**src/rtl/seven_seg_reader.sv**
```systemverilog
// ============================================================================
// Module   : seven_seg_reader
// Brief    : Samples active-low seven-segment lines, filters them and decodes
//            the stable pattern to a 4-bit digit on a valid/ready interface.
//            Optional macro SEVEN_SEG_READER_HEX_EN accepts A..F as digits.
// Revision : 1.0 - initial release
// ============================================================================
`timescale 1ns/1ps
`default_nettype none

module seven_seg_reader #(
    parameter int STABLE_CYCLES = 4,
    parameter int CNT_W         = 3
) (
    input  logic       clock_in,
    input  logic       rst,
    input  logic       la,
    input  logic       lb,
    input  logic       lc,
    input  logic       ld,
    input  logic       le,
    input  logic       lf,
    input  logic       lg,
    input  logic       out_ready,
    output logic [3:0] digit,
    output logic       out_valid,
    output logic       blank,
    output logic       pattern_err,
    output logic       overrun
);

    localparam logic [6:0]       C_BLANK   = 7'b1111111;
    localparam logic [CNT_W-1:0] C_CNT_MAX = CNT_W'(STABLE_CYCLES - 1);

    typedef enum logic [0:0] {
        ST_SETTLE = 1'b0,
        ST_ACCEPT = 1'b1
    } state_t;

    state_t           state_q;
    logic [6:0]       sync1_q;
    logic [6:0]       s_q;
    logic [6:0]       s_prev_q;
    logic [6:0]       acc_pat_q;
    logic [CNT_W-1:0] cnt_q;
    logic [CNT_W-1:0] cnt_d;
    logic [3:0]       digit_q;
    logic             out_valid_q;
    logic             blank_q;
    logic             pattern_err_q;
    logic             overrun_q;

    logic [6:0]       seg;
    logic             dec_legal;
    logic [3:0]       dec_val;
    logic             accept;

    assign seg = {la, lb, lc, ld, le, lf, lg};

    always_comb begin
        dec_legal = 1'b1;
        dec_val   = 4'd0;
        case (s_q)
            7'b0000001: dec_val = 4'd0;
            7'b1001111: dec_val = 4'd1;
            7'b0010010: dec_val = 4'd2;
            7'b0000110: dec_val = 4'd3;
            7'b1001100: dec_val = 4'd4;
            7'b0100100: dec_val = 4'd5;
            7'b0100000: dec_val = 4'd6;
            7'b0001111: dec_val = 4'd7;
            7'b0000000: dec_val = 4'd8;
            7'b0000100: dec_val = 4'd9;
`ifdef SEVEN_SEG_READER_HEX_EN
            7'b0001000: dec_val = 4'hA;
            7'b1100000: dec_val = 4'hB;
            7'b0110001: dec_val = 4'hC;
            7'b1000010: dec_val = 4'hD;
            7'b0110000: dec_val = 4'hE;
            7'b0111000: dec_val = 4'hF;
`endif
            default:    dec_legal = 1'b0;
        endcase
    end

    always_comb begin
        if (s_q != s_prev_q) begin
            cnt_d = '0;
        end else if (cnt_q != C_CNT_MAX) begin
            cnt_d = cnt_q + 1'b1;
        end else begin
            cnt_d = cnt_q;
        end
    end

    // The s == s_prev term stops a counter still saturated from the previous
    // pattern from accepting a new pattern on its very first sample.
    assign accept = (s_q == s_prev_q) && (cnt_q == C_CNT_MAX) && (s_q != acc_pat_q);

    always_ff @(posedge clock_in or posedge rst) begin
        if (rst) begin
            state_q       <= ST_SETTLE;
            sync1_q       <= C_BLANK;
            s_q           <= C_BLANK;
            s_prev_q      <= C_BLANK;
            acc_pat_q     <= C_BLANK;
            cnt_q         <= '0;
            digit_q       <= 4'd0;
            out_valid_q   <= 1'b0;
            blank_q       <= 1'b1;
            pattern_err_q <= 1'b0;
            overrun_q     <= 1'b0;
        end else begin
            sync1_q       <= seg;
            s_q           <= sync1_q;
            s_prev_q      <= s_q;
            cnt_q         <= cnt_d;
            pattern_err_q <= 1'b0;
            overrun_q     <= 1'b0;
            if (out_valid_q && out_ready) begin
                out_valid_q <= 1'b0;
            end
            case (state_q)
                ST_SETTLE: begin
                    if (accept) begin
                        state_q   <= ST_ACCEPT;
                        acc_pat_q <= s_q;
                        if (dec_legal) begin
                            digit_q     <= dec_val;
                            out_valid_q <= 1'b1;
                            blank_q     <= 1'b0;
                            overrun_q   <= out_valid_q && !out_ready;
                        end else if (s_q == C_BLANK) begin
                            blank_q <= 1'b1;
                        end else begin
                            pattern_err_q <= 1'b1;
                        end
                    end
                end
                ST_ACCEPT: begin
                    state_q <= ST_SETTLE;
                end
            endcase
        end
    end

    assign digit       = digit_q;
    assign out_valid   = out_valid_q;
    assign blank       = blank_q;
    assign pattern_err = pattern_err_q;
    assign overrun     = overrun_q;

endmodule

`default_nettype wire

```
**config.mk**
```make
export PLATFORM = asap7
export DESIGN_NAME = seven_seg_reader
export DESIGN_NICKNAME = d
export VERILOG_FILES = /design/src/rtl/seven_seg_reader.sv
export SDC_FILE = /design/constraint.sdc
export NUM_CORES = 1
export LEC_CHECK = 0
export BUFFER_PORTS_ARGS = -buffer_cell BUFx2_ASAP7_75t_R
export CAP_MARGIN = 10
export CELL_PAD_IN_SITES_DETAIL_PLACEMENT = 1
export CELL_PAD_IN_SITES_GLOBAL_PLACEMENT = 2
export CORE_MARGIN = 3
export CORE_UTILIZATION = 30
export CORNER = BC
export DETAILED_ROUTE_END_ITERATION = 8
export HOLD_SLACK_MARGIN = 6.0
export PLACE_DENSITY_LB_ADDON = 0.1
export SLEW_MARGIN = 20
export SYNTH_ARGS = -nofsm -noshare
export SYNTH_HDL_FRONTEND = slang
export SYNTH_SLANG_ARGS = --single-unit
```
**constraint.sdc**
```tcl
# times in ps, capacitances in fF
create_clock -name clock_in -period 305 [get_ports clock_in]
set_input_delay 45.75 -clock clock_in [delete_from_list [all_inputs] [get_ports clock_in]]
set_output_delay 45.75 -clock clock_in [all_outputs]
set_load 1 [all_outputs]
```
==> metrics <==
# rows 34; share of the synthesized area in the top cell type 0.5655; CP startpoint kind register; number of remaining DRC errors 0; worst-skew pair later-pin latency 40 ps; ys async rst share 1.000; Die X 15.45 um; Total GRT Usage 0.02488; min-delay worst type primary input to register; Die Area between 200 and 250 um2; CTS tree done; via count 1569; status complete, no violations; Req. time, crit path 332 ps; share of post-route cells with drive strength above 1 0.3004; Reg area 15.16 um2; Yosys reg bits 40; # port buffers 17; FMAX 3.751 GHz; nets@finish 242; buffer count from post-CTS setup fixing 0; post-synthesis adder-cell area fraction 0; worst slew pin tran 111.7 ps; HPWL after detailed placement 358 um; Tmin final 266.6 ps; RSZ-0062 raised after global routing no; Diodes inserted 0; XOR/XNOR share of the synthesized area 0.09190; multi-input logic area a little over 9 um2; largest net degree at the start of global routing 41; drt total wl approximately 470 um; Sinks on Clock Net 40; Top-Level Pins 18; Starting Density 0.3109; total congestion overflow 0; routed vias/inst 5.213; Post-DRT Antenna Nets 0; max-cap viol count 0; CP Class register to register; WHS Path Cells 2; Hold Startpoint la; Syn Std Cell Area 26.81 um2; maximum clock path buffer count 2; Seq/Total Area, Yosys 0.5655; ranking of synthesized cells by area DFFASRHQNx1 (57%), INVx1 (5.7%), OA21x2 (4.9%); PD cells 9115 nW/um2; CP max FO 21; fin area 32.40 um2; main combinational cell family by area after synthesis simple AND/OR/NAND/NOR gates; Compound-Gate Fraction of Synth Area 0.09570; Hold Fails Final Rpt 0; Inserted Clock Buffers 5; H-Tree Depth 2; Lkg Pwr 14.90 nW; FF-to-FF Start s_q[1]; Place WS about 44 ps; worst reg-to-reg setup slack 38 ps; DR iter-0 viols 33; RR Endpoint digit[1]; placed cells 286; final core utilization 0.3756; Post-Layout Cell Count 301; Pins Over Slew Limit 0; core area ~86 um2; Placed Area 31.10 um2; wire length per cell 1.555 um; most frequent cell after synthesis DFFASRHQNx1; WHS Endpoint sync1_q[6]; Final Cycle Share 0.8741; RePlAce Congestion 0.5358; Gate Count Post-Synth 167; relative slew slack 0.6510; leading area contributor after synthesis DFFASRHQNx1; number of global-route vias before repair 1565; Most used DFF post-synth DFFASRHQNx1; Synth cell types 25; R2R depth 6; drt first pass iters 2; Worst Path Arrival 294 ps; commonest cells in the netlist DFFASRHQNx1 (40), INVx1 (35), OA21x2 (13); critical path endpoint category register; Area Growth Syn to Fin 20.82%; final setup vio count 0; Peak VDD IR 0.001826 V; Clock Root Buffer BUFx2; first-pass GRT wire length 784 um; Final WS setup 38.39 ps; simple-gate share of the synthesized area 0.1512; clock slew at reported path FFs approximately 27 ps; die span in y 15.45 um; setup tns final 0 ps; FILL cells 521; Layout Skew 3.441 ps; Avg Inst Size Synth between 0.15 and 0.2 um2; Synthesis Warnings 1
area by class of cell:
cell class                      instances  share of cell area
Clock buffer                            7             0.02205
Tie cell                               40             0.05401
Clock inverter                          1            0.002250
Multi-Input combinational cell         82              0.2804
Sequential cell                        40              0.4680
Tap cell                               68             0.06121
Inverter                               35             0.04725
Timing Repair Buffer                   28             0.06481
where the power goes:
group	total (mW)	switching, mW	internal [mW]
Combinational	0.0337	0.0184	0.0153
Sequential	0.143	0.00612	0.136
Clock	0.119	0.0655	0.0535
how the worst max path moves through the flow:
| stage | startpoint | end | slack (ps) | depth (start not counted) |
|---|---|---|---|---|
| 6_report | s_q[1] | digit[1] | 38 | 6 |
| 3_5_place_dp | s_q[1] | digit[3] | 44 | 6 |
| 2_1_floorplan | s_q[0] | digit[3] | 85 | 8 |
| 5_1_grt | s_q[1] | digit[3] | 29 | 6 |
| 3_3_place_gp | s_q[1] | digit[3] | 47 | 6 |
| 4_1_cts | s_q[1] | digit[3] | 38 | 6 |
state kept, by name, summed over array words and instances (netlist names):
signal	cells
cnt_q	3
s_q	7
out_valid	1
overrun	1
acc_pat_q	7
s_prev_q	7
state_q	1
pattern_err	1
digit	4
sync1_q	7
blank	1
metrics by stage:
stage | power (mW) | hold WS (ps)
2_1_floorplan | 0.1748 | 30.83
3_3_place_gp | 0.1788 | 30.97
3_5_place_dp | 0.1789 | 31.34
4_1_cts | 0.3000 | 12.16
5_1_grt | 0.3075 | 10.19
6_report | 0.2953 | 13.73
layout by cell type, fill, tap and decap left out, types with 5 or more instances in the layout:
master	synthesis	final
AND3x1	7	7
AND4x1	5	5
BUFx2	4	29
DFFASRHQNx1	40	40
INVx1	35	35
NAND2x1	11	11
OA21x2	13	13
OR4x1	5	5
TIEHIx1	1	40
XOR2x2	7	7
kinds of logic (layout without fill, tap and decap cells):
group,after synthesis,in the layout
buffers and inverters,44,71
AOI/OAI and AO/OA,24,24
other,1,40
DFF,40,40
and+or+nand+nor,43,43
xor gates and xnor gates,15,15
critical path: stages, from the launching register on:
cell and delay, ps:
DFFASRHQNx1 72, XOR2x2 33, OR4x1 26, OR4x1 29, AND4x2 37, NAND2x1 33
AO21x2 22
what timing repair did:
| action | in CTS | in global routing |
|---|---|---|
| endpoints found under the hold margin | 7 | 0 |
| gates resized for setup | 0 | 0 |
| hold buffers | 7 | 0 |
layer usage:
| layer | vias to the layer above | share of wire | routed length [um] | global-route usage |
|---|---|---|---|---|
| M2 | 903 | 0.41 | 194 | 0.05080 |
| M6 | 0 | 0 | 0 | 0 |
| M3 | 46 | 0.47 | 220 | 0.04746 |
| M7 | - | 0 | 0 | 0 |
| M5 | 0 | 0.024 | 11 | 0.007880 |
| M4 | 8 | 0.090 | 42 | 0.01536 |
| M1 | 612 | - | - | - |
(Power assumes the default switching activity.)
